<file path="src/rtl/otter_pkg.sv">
// Shared Otter pipeline types and constants used by hazard and stall logic.
package otter_pkg;

  typedef enum logic {
    RUN      = 1'b0,
    LU_STALL = 1'b1
  } stall_state_t;

  localparam int LU_W = 4;

  localparam logic [6:0] OPCODE_LOAD = 7'b0000011;

endpackage

</file>
<file path="src/rtl/pipeline_stall_ctrl_sat_counter.sv">
// Saturating up-counter: holds at all-ones instead of wrapping.
module sat_counter #(
  parameter int W = 32
) (
  input  logic         CLK,
  input  logic         RST,
  input  logic         inc,
  output logic [W-1:0] cnt
);

  always_ff @(posedge CLK or posedge RST) begin
    if (RST) begin
      cnt <= '0;
    end else if (inc && (cnt != {W{1'b1}})) begin
      cnt <= cnt + 1'b1;
    end
  end

endmodule

</file>
<file path="src/rtl/pipeline_stall_ctrl.sv">
// Turns hazard and memory-wait signals into per-stage enables, bubble
// controls and PC write enable for the 5-stage Otter pipeline.
module pipeline_stall_ctrl
  import otter_pkg::*;
#(
  parameter int LU_CYCLES = 1,
  parameter int CNT_W     = 32
) (
  input  logic             CLK,
  input  logic             RST,
  input  logic             load_use_haz,
  input  logic             control_haz,
  input  logic             imem_stall,
  input  logic             dmem_stall,
  output logic             pc_write,
  output logic             if_de_en,
  output logic             de_ex_en,
  output logic             ex_mem_en,
  output logic             mem_wb_en,
  output logic             if_de_flush,
  output logic             de_ex_flush,
  output logic [CNT_W-1:0] stall_cnt,
  output logic [CNT_W-1:0] flush_cnt
);

  // The first bubble cycle is spent in RUN, so the countdown covers the rest.
  localparam logic [LU_W-1:0] LU_INIT = LU_W'(LU_CYCLES - 1);

  stall_state_t    state_q, state_d;
  logic [LU_W-1:0] lu_left_q, lu_left_d;
  logic            stall_inc, flush_inc;

  always_ff @(posedge CLK or posedge RST) begin
    if (RST) begin
      state_q   <= RUN;
      lu_left_q <= '0;
    end else begin
      state_q   <= state_d;
      lu_left_q <= lu_left_d;
    end
  end

  always_comb begin
    state_d   = state_q;
    lu_left_d = lu_left_q;
    if (dmem_stall) begin
      state_d   = state_q;
      lu_left_d = lu_left_q;
    end else if (control_haz) begin
      state_d   = RUN;
      lu_left_d = '0;
    end else if (state_q == LU_STALL) begin
      lu_left_d = lu_left_q - 1'b1;
      if (lu_left_q <= 4'd1) begin
        state_d   = RUN;
        lu_left_d = '0;
      end
    end else if (load_use_haz && (LU_CYCLES > 1)) begin
      state_d   = LU_STALL;
      lu_left_d = LU_INIT;
    end
  end

  always_comb begin
    pc_write    = 1'b1;
    if_de_en    = 1'b1;
    de_ex_en    = 1'b1;
    ex_mem_en   = 1'b1;
    mem_wb_en   = 1'b1;
    if_de_flush = 1'b0;
    de_ex_flush = 1'b0;
    if (RST) begin
      pc_write    = 1'b0;
      if_de_en    = 1'b0;
      de_ex_en    = 1'b0;
      ex_mem_en   = 1'b0;
      mem_wb_en   = 1'b0;
      if_de_flush = 1'b1;
      de_ex_flush = 1'b1;
    end else if (dmem_stall) begin
      pc_write  = 1'b0;
      if_de_en  = 1'b0;
      de_ex_en  = 1'b0;
      ex_mem_en = 1'b0;
      mem_wb_en = 1'b0;
    end else if (control_haz) begin
      if_de_flush = 1'b1;
      de_ex_flush = 1'b1;
    end else if ((state_q == LU_STALL) || load_use_haz) begin
      // Hold PC and IF/DE, push a bubble into EX while older work drains.
      pc_write    = 1'b0;
      if_de_en    = 1'b0;
      de_ex_flush = 1'b1;
    end else if (imem_stall) begin
      pc_write    = 1'b0;
      if_de_flush = 1'b1;
    end
  end

  assign stall_inc = !RST && !pc_write;
  assign flush_inc = !RST && !dmem_stall && control_haz;

  sat_counter #(.W(CNT_W)) u_stall_cnt (
    .CLK (CLK),
    .RST (RST),
    .inc (stall_inc),
    .cnt (stall_cnt)
  );

  sat_counter #(.W(CNT_W)) u_flush_cnt (
    .CLK (CLK),
    .RST (RST),
    .inc (flush_inc),
    .cnt (flush_cnt)
  );

  a_flush_in_reset: assert property (@(posedge CLK) RST |-> (if_de_flush || de_ex_flush));
  a_pc_hold_with_if_de: assert property (@(posedge CLK) !if_de_en |-> !pc_write);

endmodule

</file>
<file path="config.mk">
export PLATFORM = asap7
export DESIGN_NAME = pipeline_stall_ctrl
export DESIGN_NICKNAME = d
export VERILOG_FILES = /design/src/rtl/otter_pkg.sv /design/src/rtl/pipeline_stall_ctrl_sat_counter.sv /design/src/rtl/pipeline_stall_ctrl.sv
export SDC_FILE = /design/constraint.sdc
export NUM_CORES = 1
export LEC_CHECK = 0
export BUFFER_PORTS_ARGS = -buffer_cell BUFx2_ASAP7_75t_R
export CORE_ASPECT_RATIO = 1.25
export CORE_MARGIN = 1
export CORE_UTILIZATION = 25
export CORNER = TC
export CTS_CLUSTER_SIZE = 30
export DETAILED_ROUTE_END_ITERATION = 12
export HOLD_SLACK_MARGIN = 2.0
export MAX_ROUTING_LAYER = M5
export PLACE_DENSITY = 0.43
export SYNTH_ARGS = -nofsm -noshare
export SYNTH_HDL_FRONTEND = slang
export SYNTH_SLANG_ARGS = --single-unit
</file>
<file path="constraint.sdc">
# times in ps, capacitances in fF
create_clock -name CLK -period 750 [get_ports CLK]
set_clock_uncertainty 20 [all_clocks]
set_input_delay 75 -clock CLK [delete_from_list [all_inputs] [get_ports CLK]]
set_output_delay 75 -clock CLK [all_outputs]
set_load 5 [all_outputs]
</file>
-- After elaboration in Yosys (flattened, before gate mapping)
Cells that the tools add are included.
- bits in registers: 69
- bits in latches: 0
- RAM bits: 0
- bits in read-only memories: 0
- input port bits: 6
- output and inout bits: 71
- logic and storage cells: 48
- memories kept: 0
- add/subtract/negate cells: 3
- multipliers: 0
- div/mod/pow operators: 0
- $lt $le $gt $ge: 1
- equal/unequal tests: 2
- shift operators: 0
- multiplexer cells: 26
- bitwise gates (word level): 1
- reduce and logical (&&, ||, !) cells: 11
- operator list (cell ; count):
    adder 32 x 1 -> 32 bit, second input constant ; 2
    inequality test 32 bit, second input constant ; 2
    two-way mux 1 bit ; 23
    two-way mux 4 bit ; 3
    logical AND 1 bit ; 5
    <= comparator 4 x 1 -> 1 bit, second input constant ; 1
    subtractor 4 x 1 -> 4 bit, second input constant ; 1
    logical NOT 1 bit ; 3
    AND reduction 2 bit ; 1
    nonzero test 2 bit ; 1
    logical OR 1 bit ; 1
    NOT 1 bit ; 1

-- Logic depth before layout (Yosys ltp)
Gate-level depths: netlist of the first run.
- depth in word-level cells: 8
- depth in mapped cells: 8
- gate-level depth less buffers: 5

-- By module
From an unflattened synthesis of the first run, not the netlist that was laid out.
- cell total of the unflattened synthesis: 372
- area total of the unflattened synthesis: 55.579 um^2
- modules (own cells, without submodules) (module ; times used ; cells each ; area each (um^2) ; sequential area each (um^2)):
    sat_counter ; 2 ; 165 ; 25.048 ; 12.131
    pipeline_stall_ctrl ; 1 ; 42 ; 5.482 ; 1.895

-- Worst setup path before layout of the first run
Ideal clock, no wire load.
- path kind: input-to-reg
- start point: in RST
- end point: reg u_stall_cnt.cnt[3]
- arrival time: 467.4 ps
- data required time: 711.0 ps
- setup slack: 243.6 ps
- stages: 5
- path buffers: 1
- cell sequence: INVx1 -> OAI21x1 -> BUFx2 -> OR5x1 -> XNOR2x2
- cells in the longest elaborated chain, start to end: 4
- elaborated cells between the ends (all ways): 5
- classes of those cells: mux (1); reduce/logical (4)
- RTL lines (what ; line ; RTL):
    start, declared ; pipeline_stall_ctrl.sv:10 ; input logic RST,
    two-way mux 1 bit ; pipeline_stall_ctrl.sv:72 ; if (RST) begin
    logical NOT 1 bit ; pipeline_stall_ctrl.sv:100 ; assign stall_inc = !RST && !pc_write;
    logical AND 1 bit * ; pipeline_stall_ctrl.sv:100 ;
    logical AND 1 bit * ; pipeline_stall_ctrl_sat_counter.sv:14 ; end else if (inc && (cnt != {W{1'b1}})) begin
    end signal, assigned ; pipeline_stall_ctrl_sat_counter.sv:15 ; cnt <= cnt + 1'b1;
    end, declared ; pipeline_stall_ctrl_sat_counter.sv:8 ; output logic [W-1:0] cnt
Mark *: on every way between the ends. The rest lies on a longest branch, timed or not.
A chain may end at the register's enable or synchronous reset.

-- Worst setup path after layout of the first run
- start point: reg u_stall_cnt.cnt[0]
- end point: reg u_stall_cnt.cnt[15]
- cells in the longest elaborated chain, start to end: 2
- elaborated cells between the ends (all ways): 3
- classes of those cells: add/sub (1); eq/ne (1); reduce/logical (1)
- RTL lines (what):
    branches (longest 2 deep; another with adder 32 x 1 -> 32 bit)
Several ways; the timed one is not identified.

==> summary.txt, run 1 <==
Status
  • Status: completed

GRT
  • Vias in the first global route: 3,640
  • Grt total ovfl: 0
  • Largest net degree at the start of global routing: 70
  • Total GRT Usage: 6.47%
  • First-pass GRT wire length: 1.79 mm

Pwr
  • Pleak: 46.8 nW
  • Pwr Total: 306 µW
  • PwrDens: 4470 nW/µm²
  • IR drop worst, VDD: 993 µV

Timing
  • Hold Slack: 27.2 ps
  • Slew headroom: 32.0%
  • Fmax achieved: 2470 MHz
  • # setup viols final: 0
  • RSZ-0062 raised after global routing: no
  • Crit path time final: 405 ps
  • Final hold vios: 0
  • Measured slew at the worst slew-check pin: 218 ps
  • Setup_tns: 0 ps
  • Period utilization: 54.0%
  • Slew Viols, Final: 0

Die
  • Die area: 286 µm²
  • IO Count: 77
  • Placement Rows: 61
  • Die Span Y: 18.7 µm
  • Initial core utilization: 25.4%
  • Die Wd: 15.3 µm
  • Core Footprint: 219 µm²

Layout
  • Share of cells above drive strength 1: 28.3%
  • Area added between synthesis and finish: 23.3%
  • Fin cells: 638
  • Layout Nets: 517
  • Ant diodes: 0

Detailed routing
  • Pre-antenna DRT Iters: 4
  • Post-detailed-route DRC marker count: 0
  • Wirelength per Cell: 1.74 µm
  • Vias per cell: 5.75
  • Starting DRT DRC Count: 87
  • Final wirelength: 1.11 mm
  • Total number of vias: 3,671
  • Post-route ant nets: 0

Clocking
  • CTS resizes: 0
  • Insertion delay to the later sink of the worst-skew pair: 63 ps
  • Num CTS Buffers: 9
  • CTS H-tree lvls: 3
  • Longest Clk Path Bufs: 2
  • Cts hold-fix bufs: 0
  • Post-CTS setup buffers: 0
  • Clock transition at path regs: 23 ps
  • Clock sinks: 69
  • CTS tree: done
  • Root Buffer: BUFx4

Placement
  • DP Cell Count: 622
  • GP Congestion: 0.616
  • I/O Buffers: 76
  • Post-DP HPWL: 813 µm

Synthesis
  • Post-synthesis cell type count: 27
  • Commonest cells post-synth: INVx1 (74), DFFASRHQNx1 (69), XNOR2x2 (31), OR3x1 (27), OR4x1 (25)
  • #FFs+latches synth: 69
  • Post-synth top flop: DFFASRHQNx1
  • Post-Syn Area per Cell: 0.151 µm²
  • FFs w/ async S/R, synth: 100%
  • Yosys Warn Count: 1
  • Area of the mapped netlist: 55.6 µm²
  • Yosys top cell by area: DFFASRHQNx1
  • Sequential share of the synthesized area: 47.1%
  • Count leader, synth: INVx1
  • Synth top area cells: DFFASRHQNx1 (47%), XNOR2x2 (9.0%), XNOR2x1 (6.9%)
  • Mapped Cells: 368
  • Yosys top cell area share: 47.1%

Critical path
  • Nature of the critical path endpoint: register
  • Data arrival, critical path: 431 ps
  • Start-to-end type of the worst setup path: reg2reg
  • Kind of launch point of the worst setup path: register
  • Worst Path Max Fanout: 30
  • Worst Path Required: 776 ps

Hold path
  • Worst hold path class: in2reg

Run
  • Total of max-cap violations: 0
==> layout by cell type, fill, tap and decap left out <==
cell type and count:
BUFx3 1, BUFx4 9, AND5x1 3, NOR3x1 4, BUFx10 4, AO21x1 4, AND2x2 2, BUFx2 77
BUFx8 1, OR4x2 3, INVx1 73, AND3x1 14, OR3x1 27, INVx3 1, INVx2 1, NOR2x1 20
AND4x1 8, NAND2x1 4, AOI21x1 12, OR4x1 25, TIEHIx1 69, OA31x2 2, DFFASRHQNx1 69, OA21x2 5
OR5x1 11, OAI22x1 2, XNOR2x2 31, OR2x2 9, XNOR2x1 22, OAI21x1 3
==> through the flow <==
step           area, µm²  setup WS [ps]  util (%)
2_1_floorplan       58.5            244         -
3_5_place_dp        66.4            350      30.4
6_report            68.5            345      31.3
4_1_cts             68.5            345      31.3
3_3_place_gp        66.4            353      30.4
5_1_grt             68.5            330      31.3
==> per-layer routing <==
metal,global-route usage (%),routed length [µm],up-vias
M1,-,-,1396
M2,10.7,432,2060
M3,9.80,547,165
M4,1.71,82,50
M5,2.18,49,0
M6,-,0,0
M7,-,0,-
==> worst max-delay path, stage by stage, from the launching register on <==
cell and delay (ps):
DFFASRHQNx1 80, OR4x2 62, NOR2x1 20, AND4x1 113, OR5x1 62, XNOR2x2 27
==> registers in the layout, summed over array words and instances, names as in the netlist <==
name	flops
u_stall_cnt.cnt	32
lu_left_q	4
state_q	1
u_flush_cnt.cnt	32
==> report_power, final <==
part / internal (mW) / total, mW / switching [mW]
clock network: 0.0500 / 0.0892 / 0.0392
logic: 0.0362 / 0.0960 / 0.0598
registers: 0.106 / 0.121 / 0.0142
==> area by class of cell <==
type | instances | area (µm²)
fillers | 1091 | 150
flip-flops and latches | 69 | 26.2
tie cells | 69 | 3.02
well taps | 122 | 3.56
clock buffers | 15 | 1.98
multi-input cells | 211 | 24.8
repair buffers | 77 | 5.63
clock inverters | 1 | 0.0729
inverters | 74 | 3.25
==> final timing paths <==
| path | cells after the start | slack, ps | to | from |
|---|---|---|---|---|
| min in group asynchronous | 3 | 62 | u_flush_cnt.cnt[31]$_DFFE_PP0P_ | RST |
| max reg2reg | 5 | 345 | u_stall_cnt.cnt[15]$_DFFE_PP0P_ | u_stall_cnt.cnt[0]$_DFFE_PP0P_ |
| max in group asynchronous | 3 | 594 | u_stall_cnt.cnt[17]$_DFFE_PP0P_ | RST |
| min | 3 | 27 | state_q$_DFFE_PP0N_ | dmem_stall |
| min reg2reg | 1 | 38 | state_q$_DFFE_PP0N_ | state_q$_DFFE_PP0N_ |
| max | 5 | 345 | u_stall_cnt.cnt[15]$_DFFE_PP0P_ | u_stall_cnt.cnt[0]$_DFFE_PP0P_ |
==> logic make-up (layout without fill, tap and decap cells) <==
family                    Yosys count  in the layout  share of synthesized area (%)
buffers and inverters              87            167                           8.19
and+or+nand+nor                   130            130                           22.8
xor gates and xnor gates           53             53                           15.9
AOI/OAI and AO/OA                  28             28                           6.01
DFF                                69             69                           47.1
other                               1             69                         0.0787
No activity file was read; power rests on OpenSTA's default activity.
==> run 2, diff against run 1 <==
--- a/config.mk
+++ b/config.mk
@@ -5,6 +5,7 @@
 export SDC_FILE = /design/constraint.sdc
 export NUM_CORES = 1
 export LEC_CHECK = 0
+export ABC_AREA = 1
 export BUFFER_PORTS_ARGS = -buffer_cell BUFx2_ASAP7_75t_R
 export CORE_ASPECT_RATIO = 1.25
 export CORE_MARGIN = 1
==> constraint.sdc (replaced) <==
# times in ps, capacitances in fF
create_clock -name CLK -period 372 [get_ports CLK]
set_clock_uncertainty 20 [all_clocks]
set_input_delay 37.2 -clock CLK [delete_from_list [all_inputs] [get_ports CLK]]
set_output_delay 37.2 -clock CLK [all_outputs]
set_load 5 [all_outputs]
==> summary.txt, run 2 <==
Critical path
  • Crit-path max cell delay: 72 ps (was 113 ps)
  • Start-to-end type of the worst setup path: reg2reg (unchanged)
  • RR Startpoint: u_flush_cnt.cnt[19]$_DFFE_PP0P_ (was u_stall_cnt.cnt[0]$_DFFE_PP0P_)
  • Worst-path cell chain: NOR2x2 -> NAND2x1 -> NOR2x2 -> NAND2x1 -> INVx2 -> AOI21x1 -> BUFx3 -> OAI21x1 -> NAND2x1 (was OR4x2 -> NOR2x1 -> AND4x1 -> OR5x1 -> XNOR2x2)
  • Critical path's slowest cell: DFFASRHQNx1 (was AND4x1)
  • Worst r2r path cells: 9 (was 5)
  • Flop2flop setup slack: 26 ps (was 345 ps)
  • Worst Path Max Fanout: 13 (was 30)
  • Kind of launch point of the worst setup path: register (unchanged)
  • Data arrival, critical path: 373 ps (was 431 ps)
  • Worst Path Required: 399 ps (was 776 ps)
  • Reg-to-Reg End: u_flush_cnt.cnt[28]$_DFFE_PP0P_ (was u_stall_cnt.cnt[15]$_DFFE_PP0P_)
  • Nature of the critical path endpoint: register (unchanged)
  • Worst path most repeated cell: NAND2x1

Hold path
  • Hold-critical path depth: 5 (was 3)
  • Worst hold endpoint: lu_left_q[3]$_DFFE_PP0P_ (was state_q$_DFFE_PP0N_)
  • Worst hold path class: in2reg (unchanged)
  • Hold Path Origin: control_haz (was dmem_stall)

Synthesis
  • #FFs+latches synth: 69 (unchanged)
  • Yosys top cell by area: DFFASRHQNx1 (unchanged)
  • Commonest cells post-synth: NAND2x1 (136), NOR2x1 (125), INVx1 (85), DFFASRHQNx1 (69), OAI21x1 (60) (was INVx1 (74), DFFASRHQNx1 (69), XNOR2x2 (31), OR3x1 (27), OR4x1 (25))
  • Area of the mapped netlist: 81.3 µm² (was 55.6 µm²)
  • Post-synthesis cell type count: 24 (was 27)
  • Xor/xnor share of the synthesized area: 8.68% (was 15.9%)
  • Fraction of the mapped netlist area in adder cells: 0% (unchanged)
  • Post-synth top flop: DFFASRHQNx1 (unchanged)
  • Synth top area cells: DFFASRHQNx1 (32%), NAND2x1 (15%), NOR2x1 (13%) (was DFFASRHQNx1 (47%), XNOR2x2 (9.0%), XNOR2x1 (6.9%))
  • Yosys top cell area share: 32.2% (was 47.1%)
  • Yosys Warn Count: 1 (unchanged)
  • Mapped Cells: 640 (was 368)
  • Post-Syn Area per Cell: 0.127 µm² (was 0.151 µm²)
  • Post-synthesis simple-gate area fraction: 39.5% (was 22.8%)
  • Largest family of logic cells by synthesized area: simple AND/OR/NAND/NOR gates (unchanged)
  • Count leader, synth: NAND2x1 (was INVx1)
  • FFs w/ async S/R, synth: 100% (unchanged)
  • Sequential share of the synthesized area: 32.2% (was 47.1%)
  • Compound-Gate Fraction of Synth Area: 12.7% (was 6.01%)

Timing
  • Final hold vios: 0 (unchanged)
  • Setup_tns: 0 ps (unchanged)
  • Slew Viols, Final: 0 (unchanged)
  • Crit path time final: 346 ps (was 405 ps)
  • # setup viols final: 0 (unchanged)
  • Final WS setup: 25.9 ps (was 345 ps)
  • Fmax achieved: 2890 MHz (was 2470 MHz)
  • Hold Slack: 16.8 ps (was 27.2 ps)
  • RSZ-0062 raised after global routing: no (unchanged)
  • Period utilization: 93.0% (was 54.0%)
  • Slew headroom: 28.0% (was 32.0%)
  • Measured slew at the worst slew-check pin: 230 ps (was 218 ps)

Detailed routing
  • Starting DRT DRC Count: 83 (was 87)
  • Vias per cell: 5.69 (was 5.75)
  • M2 Wirelength: 717 µm (was 432 µm)
  • Final wirelength: 1.95 mm (was 1.11 mm)
  • Pre-antenna DRT Iters: 3 (was 4)
  • Top routing layer in use: M5 (unchanged)
  • Post-route ant nets: 0 (unchanged)
  • Routed wl M4: 89 µm (was 82 µm)
  • Post-detailed-route DRC marker count: 0 (unchanged)
  • Wirelength per Cell: 2.02 µm (was 1.74 µm)
  • Total number of vias: 5,512 (was 3,671)
  • M3 WL: 1.10 mm (was 547 µm)

Pwr
  • PwrDens: 8370 nW/µm² (was 4470 nW/µm²)
  • Pleak: 68.4 nW (was 46.8 nW)
  • Pwr Total: 816 µW (was 306 µW)
  • IR drop worst, VDD: 5150 µV (was 993 µV)

Placement
  • GP Congestion: 0.587 (was 0.616)
  • I/O Buffers: 76 (unchanged)
  • Setup WS pre-CTS: 31.8 ps (was 350 ps)
  • Post-DP HPWL: 1.58 mm (was 813 µm)

Clocking
  • Insertion delay to the later sink of the worst-skew pair: 67 ps (was 63 ps)
  • Num CTS Buffers: 9 (unchanged)
  • Clock transition at path regs: 27 ps (was 23 ps)
  • Post-CTS setup buffers: 0 (unchanged)
  • CTS H-tree lvls: 3 (unchanged)
  • CTS tree: done (unchanged)
  • Clock sinks: 69 (unchanged)
  • Root Buffer: BUFx4 (unchanged)
  • Longest Clk Path Bufs: 2 (unchanged)

Layout
  • Ant diodes: 0 (unchanged)
  • Commonest cells after routing, fill and taps aside: NAND2x1 (136), NOR2x1 (125), INVx1 (84) (was BUFx2 (77), INVx1 (73), DFFASRHQNx1 (69), TIEHIx1 (69), XNOR2x2 (31))
  • Share of cells above drive strength 1: 26.1% (was 28.3%)
  • Most common cell after layout, fill and taps aside: NAND2x1 (was BUFx2)
  • Layout Nets: 822 (was 517)
  • Largest regs: u_flush_cnt.cnt (32), u_stall_cnt.cnt (32), lu_left_q (4) (unchanged)
  • Area added between synthesis and finish: 20.0% (was 23.3%)

Status
  • Status: completed (unchanged)

GRT
  • Vias in the first global route: 5,356 (was 3,640)
  • Grt total ovfl: 0 (unchanged)
  • Largest net degree at the start of global routing: 70 (unchanged)
  • Total GRT Usage: 7.92% (was 6.47%)
  • First-pass GRT wire length: 2.97 mm (was 1.79 mm)

Run
  • Total of max-cap violations: 0 (unchanged)

Die
  • Initial core utilization: 25.3% (was 25.4%)
  • Die Wd: 18.1 µm (was 15.3 µm)
  • Core Footprint: 322 µm² (was 219 µm²)
  • IO Count: 77 (unchanged)
  • Placement Rows: 74 (was 61)
  • Die area: 402 µm² (was 286 µm²)
  • Die Span Y: 22.2 µm (was 18.7 µm)
-- run 2: worst max path at each step --
stage               depth (start not counted)  slack [ps]                       startpoint                         endpoint
floorplan                                   9          34   u_stall_cnt.cnt[3]$_DFFE_PP0P_   u_stall_cnt.cnt[2]$_DFFE_PP0P_
detailed placement                          8          32  u_stall_cnt.cnt[11]$_DFFE_PP0P_   u_stall_cnt.cnt[4]$_DFFE_PP0P_
global route                                9          12  u_flush_cnt.cnt[19]$_DFFE_PP0P_  u_flush_cnt.cnt[28]$_DFFE_PP0P_
global placement                            8          33   u_stall_cnt.cnt[2]$_DFFE_PP0P_   u_stall_cnt.cnt[4]$_DFFE_PP0P_
CTS                                         9          26  u_flush_cnt.cnt[19]$_DFFE_PP0P_  u_flush_cnt.cnt[28]$_DFFE_PP0P_
finish                                      9          26  u_flush_cnt.cnt[19]$_DFFE_PP0P_  u_flush_cnt.cnt[28]$_DFFE_PP0P_
-- run 2: per-layer routing --
layer / vias up / track usage, %
M1: 2233 / -
M2: 3063 / 12.1
M3: 167 / 14.1
M4: 49 / 1.51
M5: 0 / 1.47
M6: 0 / -
M7: - / -
-- run 2: kinds of logic after synthesis --
logic type      count (synthesis)
compound gates                 90
flops                          69
xor+xnor                       44
other cells                     1
buf+inv                       103
simple gates                  333
-- run 2: power breakdown --
| part | total (mW) | internal, mW | switching, mW |
|---|---|---|---|
| logic | 0.378 | 0.145 | 0.232 |
| registers | 0.266 | 0.221 | 0.0446 |
| clock network | 0.173 | 0.0884 | 0.0842 |
-- run 2: cell type report --
cell class | count | area (µm²)
Tap cell | 148 | 4.32
Clock inverter | 2 | 0.146
Tie cell | 69 | 3.02
Sequential cell | 69 | 26.2
Timing Repair Buffer | 111 | 8.66
Fill cell | 1623 | 224
Inverter | 89 | 3.97
Clock buffer | 14 | 1.75
Multi-Input combinational cell | 467 | 49.6
-- run 2: repair_timing --
item	in CTS	in global routing
hold endpoints to repair	2	0
hold buffers	4	0
resized for setup	0	0
-- run 2: critical path, delay by kind of cell (launching register included) --
| family | cells | cell delay, ps |
|---|---|---|
| buffers and inverters | 2 | 59 |
| AOI/OAI and AO/OA | 2 | 39 |
| and+or+nand+nor | 5 | 128 |
| DFF | 1 | 72 |
-- run 2: through the flow --
step / utilization [%] / cell area [µm²] / std cells
2_1_floorplan: - / 84.3 / 708
3_5_place_dp: 29.7 / 95.4 / 949
3_3_place_gp: 29.7 / 95.4 / 949
4_1_cts: 30.4 / 97.6 / 969
6_report: 30.4 / 97.6 / 969
5_1_grt: 30.4 / 97.6 / 969
==> run 3, diff against run 2 <==
--- a/config.mk
+++ b/config.mk
@@ -5,7 +5,6 @@
 export SDC_FILE = /design/constraint.sdc
 export NUM_CORES = 1
 export LEC_CHECK = 0
-export ABC_AREA = 1
 export BUFFER_PORTS_ARGS = -buffer_cell BUFx2_ASAP7_75t_R
 export CORE_ASPECT_RATIO = 1.25
 export CORE_MARGIN = 1
@@ -15,7 +14,7 @@
 export DETAILED_ROUTE_END_ITERATION = 12
 export HOLD_SLACK_MARGIN = 2.0
 export MAX_ROUTING_LAYER = M5
-export PLACE_DENSITY = 0.43
+export PLACE_DENSITY = 0.44
 export SYNTH_ARGS = -nofsm -noshare
 export SYNTH_HDL_FRONTEND = slang
 export SYNTH_SLANG_ARGS = --single-unit
==> summary.txt, run 3 (synthesis results as in run 1) <==
Placement
  • Post-DP HPWL: 858 µm (was 1.58 mm)
  • Setup WS pre-CTS: 26.7 ps (was 31.8 ps)
  • Post-DP Area: 67.9 µm² (was 95.4 µm²)
  • GP Congestion: 0.625 (was 0.587)
  • I/O Buffers: 76 (unchanged)

Timing
  • RSZ-0062 raised after global routing: no (unchanged)
  • Measured slew at the worst slew-check pin: 212 ps (was 230 ps)
  • Period utilization: 93.0% (about the same)
  • Final hold vios: 0 (unchanged)
  • Setup_tns: 0 ps (unchanged)
  • Slew Viols, Final: 0 (unchanged)
  • Slew headroom: 33.6% (was 28.0%)
  • Fmax achieved: 2890 MHz (about the same)
  • Final WS setup: 26.1 ps (was 25.9 ps)
  • Crit path time final: 346 ps (about the same)
  • # setup viols final: 0 (unchanged)

Critical path
  • Kind of launch point of the worst setup path: register (unchanged)
  • Flop2flop setup slack: 26 ps (about the same)
  • Crit-path max cell delay: 70 ps (was 72 ps)
  • Worst r2r path cells: 6 (was 9)
  • Critical path's slowest cell: DFFASRHQNx1 (unchanged)
  • Worst-path cell chain: OR4x1 -> OR4x1 -> OA31x2 -> BUFx6f -> AND3x1 -> XNOR2x1 (was NOR2x2 -> NAND2x1 -> NOR2x2 -> NAND2x1 -> INVx2 -> AOI21x1 -> BUFx3 -> OAI21x1 -> NAND2x1)
  • Data arrival, critical path: 371 ps (was 373 ps)
  • Buf/Inv on CP: 1 (was 2)
  • Worst path most repeated cell: OR4x1 (was NAND2x1)
  • Worst Path Required: 397 ps (was 399 ps)
  • Crit-path leading delay family: simple AND/OR/NAND/NOR gates (unchanged)
  • Start-to-end type of the worst setup path: reg2reg (unchanged)
  • RR Startpoint: u_flush_cnt.cnt[21]$_DFFE_PP0P_ (was u_flush_cnt.cnt[19]$_DFFE_PP0P_)
  • Nature of the critical path endpoint: register (unchanged)
  • Worst Path Max Fanout: 18 (was 13)
  • Reg-to-Reg End: u_flush_cnt.cnt[7]$_DFFE_PP0P_ (was u_flush_cnt.cnt[28]$_DFFE_PP0P_)

Clocking
  • Clock transition at path regs: 22 ps (was 27 ps)
  • Longest Clk Path Bufs: 2 (unchanged)
  • Post-CTS setup buffers: 0 (unchanged)
  • Clock sinks: 69 (unchanged)
  • CTS resizes: 0 (unchanged)
  • Insertion delay to the later sink of the worst-skew pair: 63 ps (was 67 ps)
  • Cts hold-fix bufs: 3 (was 4)
  • CTS tree: done (unchanged)
  • Num CTS Buffers: 9 (unchanged)
  • CTS H-tree lvls: 3 (unchanged)
  • Root Buffer: BUFx4 (unchanged)

Detailed routing
  • Total number of vias: 3,781 (was 5,512)
  • Post-route ant nets: 0 (unchanged)
  • Vias per cell: 5.76 (was 5.69)
  • Wirelength per Cell: 1.74 µm (was 2.02 µm)
  • Pre-antenna DRT Iters: 3 (unchanged)
  • Post-detailed-route DRC marker count: 0 (unchanged)
  • Starting DRT DRC Count: 66 (was 83)
  • Final wirelength: 1.14 mm (was 1.95 mm)
  • Top routing layer in use: M5 (unchanged)
  • M2 Wirelength: 438 µm (was 717 µm)
  • Routed wl M4: 85 µm (was 89 µm)
  • M3 WL: 569 µm (was 1.10 mm)

Layout
  • Finished Cell Area: 69.8 µm² (was 97.6 µm²)
  • Commonest cells after routing, fill and taps aside: BUFx2 (82), INVx1 (73), DFFASRHQNx1 (69), TIEHIx1 (69), XNOR2x2 (31) (was NAND2x1 (136), NOR2x1 (125), INVx1 (84))
  • Most common cell after layout, fill and taps aside: BUFx2 (was NAND2x1)
  • Largest regs: u_flush_cnt.cnt (32), u_stall_cnt.cnt (32), lu_left_q (4) (unchanged)
  • Share of cells above drive strength 1: 30.7% (was 26.1%)
  • Area added between synthesis and finish: 25.7% (was 20.0%)
  • Ant diodes: 0 (unchanged)
  • Layout Nets: 536 (was 822)

Run
  • Total of max-cap violations: 0 (unchanged)

Pwr
  • Pwr Total: 604 µW (was 816 µW)
  • Pint: 378 µW (was 455 µW)
  • NetSw: 226 µW (was 361 µW)
  • Sw frac: 37.4% (was 44.2%)
  • IR drop worst, VDD: 1850 µV (was 5150 µV)
  • Power share of the clock group: 26.0% (was 21.1%)
  • Part of the power in registers: 39.4% (was 32.6%)
  • Pleak: 49.3 nW (was 68.4 nW)
  • PwrDens: 8660 nW/µm² (was 8370 nW/µm²)
  • Combinational Power Share: 34.6% (was 46.3%)

Die
  • Core Footprint: 219 µm² (was 322 µm²)
  • Die Wd: 15.3 µm (was 18.1 µm)
  • Die area: 286 µm² (was 402 µm²)
  • Initial core utilization: 25.4% (was 25.3%)
  • Die Span Y: 18.7 µm (was 22.2 µm)
  • IO Count: 77 (unchanged)
  • Placement Rows: 61 (was 74)

Hold path
  • Worst hold path class: in2reg (unchanged)
  • Hold-critical path depth: 4 (was 5)
  • Hold Path Origin: control_haz (unchanged)
  • Worst hold endpoint: lu_left_q[3]$_DFFE_PP0P_ (unchanged)

GRT
  • Grt total ovfl: 0 (unchanged)
  • First-pass GRT wire length: 1.86 mm (was 2.97 mm)
  • Total GRT Usage: 6.65% (was 7.92%)
  • Largest net degree at the start of global routing: 70 (unchanged)
  • Vias in the first global route: 3,826 (was 5,356)

Status
  • Status: completed (unchanged)
[run 3: cell types whose count changed in the layout (fill, tap and decap cells not counted), sizes merged, moves of 10 or more]
cell	delta
NAND3	-17
XNOR2	+53
OR4	+28
OAI21	-57
NOR2	-113
INV	-17
OR5	+11
NAND2	-137
XOR2	-44
AND2	-18
NOR3	-10
OR3	+26
BUF	-14
[run 3: cell type report]
class	instances	area [µm²]
Multi-Input combinational cell	211	24.8
Fill cell	1086	149
Inverter	74	3.25
Clock buffer	15	1.72
Sequential cell	69	26.2
Tie cell	69	3.02
Tap cell	122	3.56
Timing Repair Buffer	96	7.30
[run 3: worst max-delay path by stage]
| stage | startpoint | endpoint | depth (start not counted) |
|---|---|---|---|
| 2_1_floorplan | u_stall_cnt.cnt[0]$_DFFE_PP0P_ | u_stall_cnt.cnt[23]$_DFFE_PP0P_ | 6 |
| 3_3_place_gp | u_flush_cnt.cnt[4]$_DFFE_PP0P_ | u_flush_cnt.cnt[7]$_DFFE_PP0P_ | 6 |
| 3_5_place_dp | u_flush_cnt.cnt[1]$_DFFE_PP0P_ | u_flush_cnt.cnt[7]$_DFFE_PP0P_ | 6 |
| 4_1_cts | u_flush_cnt.cnt[1]$_DFFE_PP0P_ | u_flush_cnt.cnt[21]$_DFFE_PP0P_ | 6 |
| 5_1_grt | u_flush_cnt.cnt[21]$_DFFE_PP0P_ | u_flush_cnt.cnt[7]$_DFFE_PP0P_ | 6 |
| 6_report | u_flush_cnt.cnt[21]$_DFFE_PP0P_ | u_flush_cnt.cnt[7]$_DFFE_PP0P_ | 6 |
[run 3: worst register-to-register path, stage by stage, from the launching register on]
cell and delay (ps):
DFFASRHQNx1 70, OR4x1 47, OR4x1 52, OA31x2 56, BUFx6f 38, AND3x1 31, XNOR2x1 15
[run 3: through the flow]
| stage | util, % | std cells | hold slack [ps] |
|---|---|---|---|
| 2_1_floorplan | - | 436 | 30.4 |
| 3_3_place_gp | 31.0 | 638 | 37.7 |
| 3_5_place_dp | 31.0 | 638 | 37.8 |
| 4_1_cts | 31.9 | 656 | 4.56 |
| 5_1_grt | 31.9 | 656 | 6.31 |
| 6_report | 31.9 | 656 | 7.82 |
[run 3: power groups by stage]
stage                     registers (mW)  logic, mW  clock network [mW]
after floorplan                    0.244      0.153                   0
after global placement             0.244      0.211                   0
after detailed placement           0.244      0.211                   0
after CTS                          0.239      0.212               0.161
after global routing               0.241      0.220               0.168
final                              0.238      0.209               0.157
[run 3: layer usage]
layer | vias up | global-route usage (%)
M1 | 1434 | -
M2 | 2123 | 10.5
M3 | 179 | 10.5
M4 | 45 | 1.84
M5 | 0 | 2.07
M6 | 0 | -
M7 | - | -
